[src/rtl/ctrl_pkg.sv]
// Shared encodings for the multicycle control FSM: opcodes, states, instruction
// classes, alu_op, branch and trap-cause codes.
package ctrl_pkg;

  localparam logic [6:0] OP_JAL    = 7'b1101111;
  localparam logic [6:0] OP_LOAD   = 7'b0000011;
  localparam logic [6:0] OP_STORE  = 7'b0100011;
  localparam logic [6:0] OP_BRANCH = 7'b1100011;
  localparam logic [6:0] OP_OP     = 7'b0110011;
  localparam logic [6:0] OP_IMM    = 7'b0010011;

  typedef enum logic [2:0] {
    ST_FETCH  = 3'd0,
    ST_DECODE = 3'd1,
    ST_EXEC   = 3'd2,
    ST_MEM    = 3'd3,
    ST_WB     = 3'd4,
    ST_TRAP   = 3'd7
  } state_e;

  typedef enum logic [2:0] {
    CLS_NONE   = 3'd0,
    CLS_JAL    = 3'd1,
    CLS_LOAD   = 3'd2,
    CLS_STORE  = 3'd3,
    CLS_BRANCH = 3'd4,
    CLS_OP     = 3'd5,
    CLS_IMM    = 3'd6
  } cls_e;

  localparam logic [1:0] ALU_ADD   = 2'b00;
  localparam logic [1:0] ALU_SUB   = 2'b01;
  localparam logic [1:0] ALU_FUNCT = 2'b10;
  localparam logic [1:0] ALU_LINK  = 2'b11;

  localparam logic [1:0] BR_NONE = 2'b00;
  localparam logic [1:0] BR_BEQ  = 2'b01;
  localparam logic [1:0] BR_BLT  = 2'b10;

  localparam logic [1:0] CAUSE_NONE    = 2'b00;
  localparam logic [1:0] CAUSE_ILLEGAL = 2'b01;
  localparam logic [1:0] CAUSE_IMEM_TO = 2'b10;
  localparam logic [1:0] CAUSE_DMEM_TO = 2'b11;

  function automatic logic is_mem_cls(cls_e c);
    return (c == CLS_LOAD) || (c == CLS_STORE);
  endfunction

endpackage

[src/rtl/ctrl_decode.sv]
// Opcode to instruction-class decoder; purely combinational, zero latency.
// Unlisted opcodes map to CLS_NONE with legal_o low.
module ctrl_decode
  import ctrl_pkg::*;
(
  input  logic [6:0] opcode_i,
  output cls_e       cls_o,
  output logic       legal_o
);

  always_comb begin
    cls_o = CLS_NONE;
    case (opcode_i)
      OP_JAL:    cls_o = CLS_JAL;
      OP_LOAD:   cls_o = CLS_LOAD;
      OP_STORE:  cls_o = CLS_STORE;
      OP_BRANCH: cls_o = CLS_BRANCH;
      OP_OP:     cls_o = CLS_OP;
      OP_IMM:    cls_o = CLS_IMM;
      default:   cls_o = CLS_NONE;
    endcase
    legal_o = (cls_o != CLS_NONE);
  end

endmodule

[src/rtl/multicycle_control.sv]
// Multicycle RV32I-subset control FSM (FETCH/DECODE/EXEC/MEM/WB/TRAP); 3-5 cycles per
// instruction, stalls on imem/dmem ready and on en low. PERF_CNT_EN adds cycle/instret counters.
module multicycle_control
  import ctrl_pkg::*;
#(
  parameter int ILEN        = 32,
  parameter int ALUOP_W     = 2,
  parameter int TIMEOUT_W   = 8,
  parameter int MEM_TIMEOUT = 255
) (
  input  logic               clk,
  input  logic               rst,
  input  logic               en,
  input  logic [ILEN-1:0]    inst,
  input  logic               imem_ready,
  input  logic               dmem_ready,
  output logic               imem_req,
  output logic               ir_write,
  output logic               pc_write,
  output logic               pc_write_cond,
  output logic [1:0]         branch,
  output logic               is_jal,
  output logic [ALUOP_W-1:0] alu_op,
  output logic               alu_src,
  output logic               reg_write,
  output logic               mem_read,
  output logic               mem_write,
  output logic               mem_to_reg,
  output logic [2:0]         state_o,
  output logic               trap,
  output logic [1:0]         trap_cause
`ifdef PERF_CNT_EN
  ,
  output logic [31:0]        cycle_cnt,
  output logic [31:0]        instret_cnt
`endif
);

  localparam logic [31:0] TO_LIM = 32'(MEM_TIMEOUT);

  state_e               state_q, state_d;
  cls_e                 cls_q, cls_d;
  logic                 f3b_q, f3b_d;
  logic [TIMEOUT_W-1:0] wait_q, wait_d;
  logic [1:0]           cause_q, cause_d;

  cls_e                 dec_cls;
  logic                 dec_legal;
  logic [TIMEOUT_W-1:0] wait_inc;
  logic                 timeout_hit;

  // Only opcode and funct3[2] steer the control path.
  logic unused_inst_bits;
  assign unused_inst_bits = ^{inst[ILEN-1:15], inst[13:7]};

  ctrl_decode u_decode (
    .opcode_i (inst[6:0]),
    .cls_o    (dec_cls),
    .legal_o  (dec_legal)
  );

  // Saturating increment; timeout fires on the cycle the count would reach the limit.
  always_comb begin
    wait_inc    = (wait_q == '1) ? wait_q : wait_q + TIMEOUT_W'(1);
    timeout_hit = (MEM_TIMEOUT != 0) && (32'(wait_inc) >= TO_LIM);
  end

  always_comb begin
    state_d = state_q;
    cls_d   = cls_q;
    f3b_d   = f3b_q;
    wait_d  = wait_q;
    cause_d = cause_q;
    if (en) begin
      case (state_q)
        ST_FETCH: begin
          if (imem_ready) begin
            state_d = ST_DECODE;
            wait_d  = '0;
          end else if (timeout_hit) begin
            state_d = ST_TRAP;
            cause_d = CAUSE_IMEM_TO;
            wait_d  = '0;
          end else begin
            wait_d = wait_inc;
          end
        end
        ST_DECODE: begin
          if (!dec_legal) begin
            state_d = ST_TRAP;
            cause_d = CAUSE_ILLEGAL;
          end else begin
            state_d = ST_EXEC;
            cls_d   = dec_cls;
            f3b_d   = inst[14];
          end
        end
        ST_EXEC: begin
          if (is_mem_cls(cls_q))          state_d = ST_MEM;
          else if (cls_q == CLS_BRANCH)   state_d = ST_FETCH;
          else                            state_d = ST_WB;
        end
        ST_MEM: begin
          if (dmem_ready) begin
            state_d = (cls_q == CLS_LOAD) ? ST_WB : ST_FETCH;
            wait_d  = '0;
          end else if (timeout_hit) begin
            state_d = ST_TRAP;
            cause_d = CAUSE_DMEM_TO;
            wait_d  = '0;
          end else begin
            wait_d = wait_inc;
          end
        end
        ST_WB:   state_d = ST_FETCH;
        ST_TRAP: state_d = ST_TRAP;
        default: state_d = ST_FETCH;
      endcase
    end
  end

  always_ff @(posedge clk) begin
    if (rst) begin
      state_q <= ST_FETCH;
      cls_q   <= CLS_NONE;
      f3b_q   <= 1'b0;
      wait_q  <= '0;
      cause_q <= CAUSE_NONE;
    end else begin
      state_q <= state_d;
      cls_q   <= cls_d;
      f3b_q   <= f3b_d;
      wait_q  <= wait_d;
      cause_q <= cause_d;
    end
  end

  // Write strobes are qualified by en; requests and selects are not.
  always_comb begin
    imem_req      = 1'b0;
    ir_write      = 1'b0;
    pc_write      = 1'b0;
    pc_write_cond = 1'b0;
    branch        = BR_NONE;
    is_jal        = 1'b0;
    alu_op        = '0;
    alu_src       = 1'b0;
    reg_write     = 1'b0;
    mem_read      = 1'b0;
    mem_write     = 1'b0;
    mem_to_reg    = 1'b0;
    trap          = 1'b0;
    trap_cause    = CAUSE_NONE;
    state_o       = ST_FETCH;
    if (!rst) begin
      state_o    = state_q;
      trap_cause = cause_q;
      case (state_q)
        ST_FETCH: begin
          imem_req = 1'b1;
          ir_write = en & imem_ready;
          pc_write = en & imem_ready;
        end
        ST_EXEC: begin
          case (cls_q)
            CLS_LOAD, CLS_STORE, CLS_IMM: begin
              alu_src = 1'b1;
              alu_op  = ALUOP_W'(ALU_ADD);
            end
            CLS_OP: alu_op = ALUOP_W'(ALU_FUNCT);
            CLS_BRANCH: begin
              alu_op        = ALUOP_W'(ALU_SUB);
              pc_write_cond = en;
              branch        = f3b_q ? BR_BLT : BR_BEQ;
            end
            CLS_JAL: begin
              alu_src  = 1'b1;
              alu_op   = ALUOP_W'(ALU_LINK);
              pc_write = en;
              is_jal   = 1'b1;
            end
            default: ;
          endcase
        end
        ST_MEM: begin
          mem_read  = (cls_q == CLS_LOAD);
          mem_write = en & (cls_q == CLS_STORE);
        end
        ST_WB: begin
          reg_write  = en;
          mem_to_reg = (cls_q == CLS_LOAD);
          is_jal     = (cls_q == CLS_JAL);
        end
        ST_TRAP: trap = 1'b1;
        default: ;
      endcase
    end
  end

`ifdef PERF_CNT_EN
  logic [31:0] cycle_q, cycle_d, instret_q, instret_d;

  always_comb begin
    cycle_d   = cycle_q;
    instret_d = instret_q;
    if (en && (state_q != ST_TRAP)) cycle_d = cycle_q + 32'd1;
    // Retirement is the return to FETCH from any post-decode state.
    if (en && (state_d == ST_FETCH) &&
        ((state_q == ST_EXEC) || (state_q == ST_MEM) || (state_q == ST_WB)))
      instret_d = instret_q + 32'd1;
  end

  always_ff @(posedge clk) begin
    if (rst) begin
      cycle_q   <= 32'd0;
      instret_q <= 32'd0;
    end else begin
      cycle_q   <= cycle_d;
      instret_q <= instret_d;
    end
  end

  assign cycle_cnt   = cycle_q;
  assign instret_cnt = instret_q;
`endif

endmodule

[config.mk]
export PLATFORM = asap7
export DESIGN_NAME = multicycle_control
export DESIGN_NICKNAME = d
export VERILOG_FILES = /design/src/rtl/ctrl_pkg.sv /design/src/rtl/ctrl_decode.sv /design/src/rtl/multicycle_control.sv
export SDC_FILE = /design/constraint.sdc
export NUM_CORES = 1
export LEC_CHECK = 0
export ABC_AREA = 1
export BUFFER_PORTS_ARGS = -buffer_cell BUFx2_ASAP7_75t_R
export CAP_MARGIN = 20
export CORE_MARGIN = 1
export CORE_UTILIZATION = 53
export CORNER = WC
export CTS_CLUSTER_SIZE = 14
export DETAILED_ROUTE_END_ITERATION = 8
export PLACE_DENSITY = 0.82
export SLEW_MARGIN = 5
export SYNTH_ARGS = -nofsm -noshare
export SYNTH_HDL_FRONTEND = slang
export SYNTH_SLANG_ARGS = --single-unit
[constraint.sdc]
# times in ps, capacitances in fF
create_clock -name clk -period 570 [get_ports clk]
set_clock_uncertainty 10 [all_clocks]
set_input_delay 171 -clock clk [delete_from_list [all_inputs] [get_ports clk]]
set_output_delay 171 -clock clk [all_outputs]
set_load 3 [all_outputs]
==> results.toml, run 1 <==
[sta]
finalSetupViolations = 0
rsz0062_at_grt = "false"
fin_crit_sh = 0.977
slew_headroom = 0.656
fmax_mhz = 1800
min_period_ps = 557
finalHoldViolations = 0
slew_violations = 0
finalSetupTns_ps = 0
tightest_slew_ps = 110

[yosys]
synthTopCellsByArea = "DFFHQNx1 (21%), AOI21x1 (12%), NAND2x1 (8.5%)"
yosysSeqAreaShare = 0.210
yosys_warnings = 1
ys_seq_elements = 17
synth_top_cell_by_area = "DFFHQNx1"
async_flop_share = 0
synthCells = 219
post_synth.cell_area_avg_um2 = 0.108
synth.distinct_cells = 27
synth.most_common_cell = "INVx1"
synth_flop_cell = "DFFHQNx1"
synth_top_area_frac = 0.210
synth_nets = 256
syn_area_um2 = 23.6
yosys-top-cells-count = "INVx1 (38), AOI21x1 (24), NAND2x1 (23)"

[clock_network]
clk_latency_ps = 68
cts_tree = "done"
cts_buffers = 3
cts_htree_levels = 1
cts.path.max_buffers = 2
cts.clk_slew.worst_paths_ps = 51
cts_hold_buf = 0
cts.sinks = 17
root_buffer = "BUFx2"

[routing]
drt-total-wl_um = 440
vias = 1885
wire_per_inst_um = 1.42
ant_nets = 0
drtPass1Iterations = 2
drcViolationCount = 0
m4_length_um = 40
wl_m2_um = 160
avgViaCountPerCell = 6.10
dr_wl_m3_um = 219
drt_iter0_drc = 27

[worst_setup_path]
critical_path_required_ps = 389
cp-start-kind = "flop"
rrSetupSlack_ps = 60
end_kind = "output port"
cp_data_arrival_time_ps = 376
crit_type = "reg2out"
path_max_fanout = 5

[die]
die_h_um = 8.67
coreArea_um2 = 43.0
rows = 24
die_area_um2 = 75.2
start_util = 0.548
ios = 57
dieWidth_um = 8.67

[placement]
placedInstanceArea_um2 = 27.6
gp_congestion = 0.528
hpwl_um = 361
portBuffers = 32

[cells_and_area]
drive_gt1_frac = 0.318
nets = 299
final_area_um2 = 28.3
antenna_cells = 0
area_delta_synth_final_pct = 19.8

[pwr]
p_leak_nw = 357
p_per_area_nw_per_um2 = 2240
ir_drop_uv = 689

[grt]
grt_max_degree = 16
use_m4 = 0.0270
overflow = 0
grt_pass1_wl_um = 743
grt_pass1_vias = 1797
grt.busiest_layer = "M3"
grt_usage = 0.0752
m2_usage = 0.153
grt_util_m3 = 0.156

[run]
maxCapViolCount = 0

[min_path]
worstHoldPathType = "reg2reg"

[outcome]
outcome = "complete, no violations"
-- sequential cells by signal, indices dropped and copies added, names as in the netlist --
name	cells
f3b_q	1
wait_q	8
cause_q	2
state_q	3
cls_q	3
-- power by group --
| part | total, mW | leakage, nW | switching [mW] | internal (mW) |
|---|---|---|---|---|
| combinational | 0.0191 | 310 | 0.0110 | 0.00782 |
| clock | 0.0146 | 3.77 | 0.00907 | 0.00556 |
| sequential | 0.0295 | 43.7 | 0.000879 | 0.0286 |
| total | 0.0633 | 357 | 0.0209 | 0.0420 |
-- cell families (layout without fill, tap and decap cells) --
kind of cell,count (synthesis),count (layout),share of synthesized area
compound gates,56,56,0.261
buf+inv,45,87,0.0939
simple gates,99,99,0.421
xor+xnor,2,2,0.0136
flops,17,17,0.210
-- metal layers --
metal  part of all wire  vias to the layer above
M7                    0                        -
M6                    0                        0
M5                0.043                        0
M2                 0.36                      978
M4                0.091                       19
M1                    -                      801
M3                 0.50                       87
-- cell type report --
class                      instances  area [um^2]
inverter                          40         1.79
sequential                        17         4.96
timing repair buffer              43         3.25
tap                               48         1.40
clock buffer                       4        0.292
fill                             237         14.8
multi-input combinational        157         16.6
-- cell usage in the layout (no fill, tap or decap) --
cell      count
AND2x2       11
AND3x1       16
AND3x2        2
AND3x4        1
AND4x1        3
AND5x1        1
AO21x1       11
AO22x1        1
AO32x1        2
AOI21x1      24
BUFx2        43
BUFx3         3
BUFx6f        1
DFFHQNx1     17
INVx1        37
INVx2         3
NAND2x1      23
NAND2x2       2
NAND3x1       7
NOR2x1       20
NOR2x2        5
NOR3x1        3
OA211x2       2
OA21x2        6
OAI21x1       9
OAI22x1       1
OR2x4         2
OR3x1         2
OR4x1         1
XOR2x2        2
-- worst max-delay path, cell delays in order (launching register included) --
cell	delay (ps)
DFFHQNx1	108
AND3x4	60
AND2x2	33
AND3x1	26
AO32x1	46
BUFx3	34
-- per-stage QoR --
step / utilization / total power, mW / setup slack [ps] / std cells / hold slack [ps]
4_1_cts: 0.653 / 0.0631 / 1.97 / 309 / 73.2
3_5_place_dp: 0.641 / 0.0490 / 19.3 / 302 / 73.4
3_3_place_gp: 0.641 / 0.0488 / 20.3 / 302 / 73.4
2_1_floorplan: - / 0.0447 / 3.65 / 219 / 70.6
5_1_grt: 0.657 / 0.0652 / 0.785 / 309 / 76.2
6_report: 0.657 / 0.0633 / 13.2 / 309 / 72.7
-- worst paths after layout --
| kind | from | depth (start not counted) | end |
|---|---|---|---|
| setup / recovery | state_q[0] | 5 | pc_write |
| hold / removal | f3b_q | 1 | f3b_q |
| setup reg to reg | wait_q[0] | 10 | wait_q[4] |
| hold reg to reg | f3b_q | 1 | f3b_q |
-- timing repair --
item,CTS,global route
pin swaps,0,0
gates resized for setup,2,5
setup endpoints to repair,6,6
setup buffers,3,0
Power figures use the tool's default switching activity.
==> run 2: changes to the inputs <==
- ABC_AREA: 1 -> 0
- CORE_UTILIZATION: 53 -> 51
- PLACE_DENSITY: 0.82 -> not set
- PLACE_DENSITY_LB_ADDON: not set -> 0.05
==> run 2 against run 1 <==
Flip-flop and latch count stayed put; total power up 22%; die area shrank 7.4%; worst hold slack better by 11 ps; first-iteration DRC count down 41%; via count shrank 5.5%; routed wire length up 2.0%; critical endpoint unchanged.
==> results.toml, run 2 <==
[yosys]
synth-compound-area-share = 0.308
synthAdderAreaFrac = 0
synth_comb_area_leader = "simple AND/OR/NAND/NOR gates"
synthCells = 180
ys_seq_elements = 17
yosys_warnings = 1
synthTopCellsByArea = "DFFHQNx1 (24%), AND3x1 (6.8%), AO21x1 (6.8%)"
synth-simple-area-share = 0.323
syn_area_um2 = 20.5
synth.most_common_cell = "INVx1"
synth_nets = 217
synth-xor-area-share = 0.0234
synth.distinct_cells = 32
synth_top_cell_by_area = "DFFHQNx1"
synth_top_area_frac = 0.241
async_flop_share = 0
yosysSeqAreaShare = 0.241
yosys-top-cells-count = "INVx1 (21), DFFHQNx1 (17), AND3x1 (16), AO21x1 (16), BUFx2 (12)"
synth_flop_cell = "DFFHQNx1"
post_synth.cell_area_avg_um2 = 0.114

[die]
rows = 23
dieWidth_um = 8.35
start_util = 0.524
die_h_um = 8.35
die_area_um2 = 69.7
ios = 57
coreArea_um2 = 39.2

[cells_and_area]
area_delta_synth_final_pct = 22.9
largest_register_ffs = 8
reg.largest.list = "wait_q (8), cls_q (3), state_q (3)"
fillCellCount = 222
drive_gt1_frac = 0.438
antenna_cells = 0
nets = 257
mostFrequentLayoutCells = "BUFx2 (50), INVx1 (19), AO21x1 (16), AND3x1 (15), DFFHQNx1 (15)"
stdcell_count = 265
largest_register = "wait_q"
final_common_cell = "BUFx2"
finish.utilization = 0.643

[routing]
ant_nets = 0
wire_per_inst_um = 1.69
drcViolationCount = 0
drt_iter0_drc = 16
drt-total-wl_um = 449
avgViaCountPerCell = 6.72
vias = 1781
drtPass1Iterations = 2

[pwr]
seq_power_share = 0.385
p_leak_nw = 332
clkPwrFrac = 0.367
p_int_mw = 0.0550
ir_drop_uv = 1430
p_comb_frac = 0.248
p_switching_mw = 0.0217
p_total_mw = 0.0771
p_per_area_nw_per_um2 = 3050
swShare = 0.282

[sta]
min_period_ps = 558
slew_headroom = 0.673
tightest_slew_ps = 105
fin_ws_ps = 12.5
hold_ws_ps = 84.1
fin_crit_sh = 0.978
finalSetupViolations = 0
fmax_mhz = 1790
slew_violations = 0
rsz0062_at_grt = "false"
finalHoldViolations = 0

[clock_network]
cts_hold_buf = 0
cts_htree_levels = 1
root_buffer = "BUFx2"
cts.clk_slew.worst_paths_ps = 57
cts_buffers = 3
cts.path.max_buffers = 2
cts_tree = "done"
cts.sinks = 17
clk_latency_ps = 71

[placement]
gp_congestion = 0.507
hpwl_um = 341
portBuffers = 32
post-place-ws_ps = -5.25
dpl.cell_count = 251

[worst_setup_path]
cp-start-kind = "input port"
r2r_cells = 6
cp_data_arrival_time_ps = 377
regToRegStartpoint = "state_q[2]"
critical_path_required_ps = 389
crit_type = "in2out"
path_max_fanout = 7
end_kind = "output port"
r2r-end = "cause_q[0]"
rrSetupSlack_ps = 126
endpoint = "pc_write"
crit_start = "rst"

[min_path]
worstHoldPathType = "reg2reg"

[grt]
grt_usage = 0.0802
grt_pass1_vias = 1661
overflow = 0
grt_pass1_wl_um = 719
grt_max_degree = 15

[outcome]
outcome = "complete, no violations"

[run]
maxCapViolCount = 0
[run 2: changes by cell type after synthesis, moves of 7 or more]
cell     change
NAND2x1     -15
BUFx2        +8
OA211x2      +8
NAND3x1      -7
AOI21x1     -19
INVx1       -17
NOR2x1       -9
[run 2: layer usage]
| layer | GRT usage | wire length (um) | part of all wire |
|---|---|---|---|
| M7 | 0 | 0 | 0 |
| M3 | 0.156 | 207 | 0.46 |
| M4 | 0.0260 | 51 | 0.11 |
| M2 | 0.183 | 175 | 0.39 |
| M6 | 0 | 0 | 0 |
| M5 | 0.0248 | 15 | 0.033 |
[run 2: how the worst min path moves through the flow]
stage | startpoint | slack (ps) | cells after the start | endpoint
6_report | wait_q[6] | 84 | 1 | wait_q[6]
2_1_floorplan | wait_q[6] | 77 | 1 | wait_q[6]
3_5_place_dp | wait_q[6] | 83 | 1 | wait_q[6]
5_1_grt | wait_q[6] | 85 | 1 | wait_q[6]
4_1_cts | wait_q[6] | 82 | 1 | wait_q[6]
3_3_place_gp | wait_q[6] | 82 | 1 | wait_q[6]
[run 2: cell type report]
cell class | instances | area, um^2 | area share
multi-input combinational | 127 | 13.6 | 0.537
sequential | 17 | 4.99 | 0.198
timing repair buffer | 50 | 3.75 | 0.148
tap | 46 | 1.34 | 0.0531
inverter | 21 | 0.948 | 0.0376
clock buffer | 4 | 0.656 | 0.0260
[run 2: stage by stage]
step / area [um^2] / TNS [ps]
5_1_grt: 25.2 / 0
6_report: 25.2 / 0
2_1_floorplan: 20.5 / 0
4_1_cts: 24.6 / 0
3_3_place_gp: 23.6 / -3.14
3_5_place_dp: 23.6 / -5.25
[run 2: critical path, stage by stage]
cell    delay [ps]
BUFx2           30
NOR2x1          25
AND3x4          51
AND3x1          39
OR2x2           27
BUFx2           33
[run 2: power by group through the flow]
stage / combinational [mW] / sequential (mW) / clock, mW
floorplan: 0.0134 / 0.0307 / 0
global placement: 0.0166 / 0.0313 / 0
detailed placement: 0.0168 / 0.0313 / 0
CTS: 0.0176 / 0.0300 / 0.0283
global route: 0.0199 / 0.0297 / 0.0295
finish: 0.0191 / 0.0297 / 0.0283
[run 2: what timing repair did]
item	4_1_cts	5_1_grt
gates resized for setup	3	3
endpoints found under the setup margin	4	5
setup buffers	4	6
[run 2: cells by family (layout without fill, tap and decap cells)]
| group | count (synthesis) | after routing |
|---|---|---|
| AO/OA/AOI/OAI | 52 | 52 |
| flip-flops | 17 | 17 |
| buffers and inverters | 36 | 75 |
| AND/OR/NAND/NOR | 72 | 72 |
| XOR/XNOR | 3 | 3 |
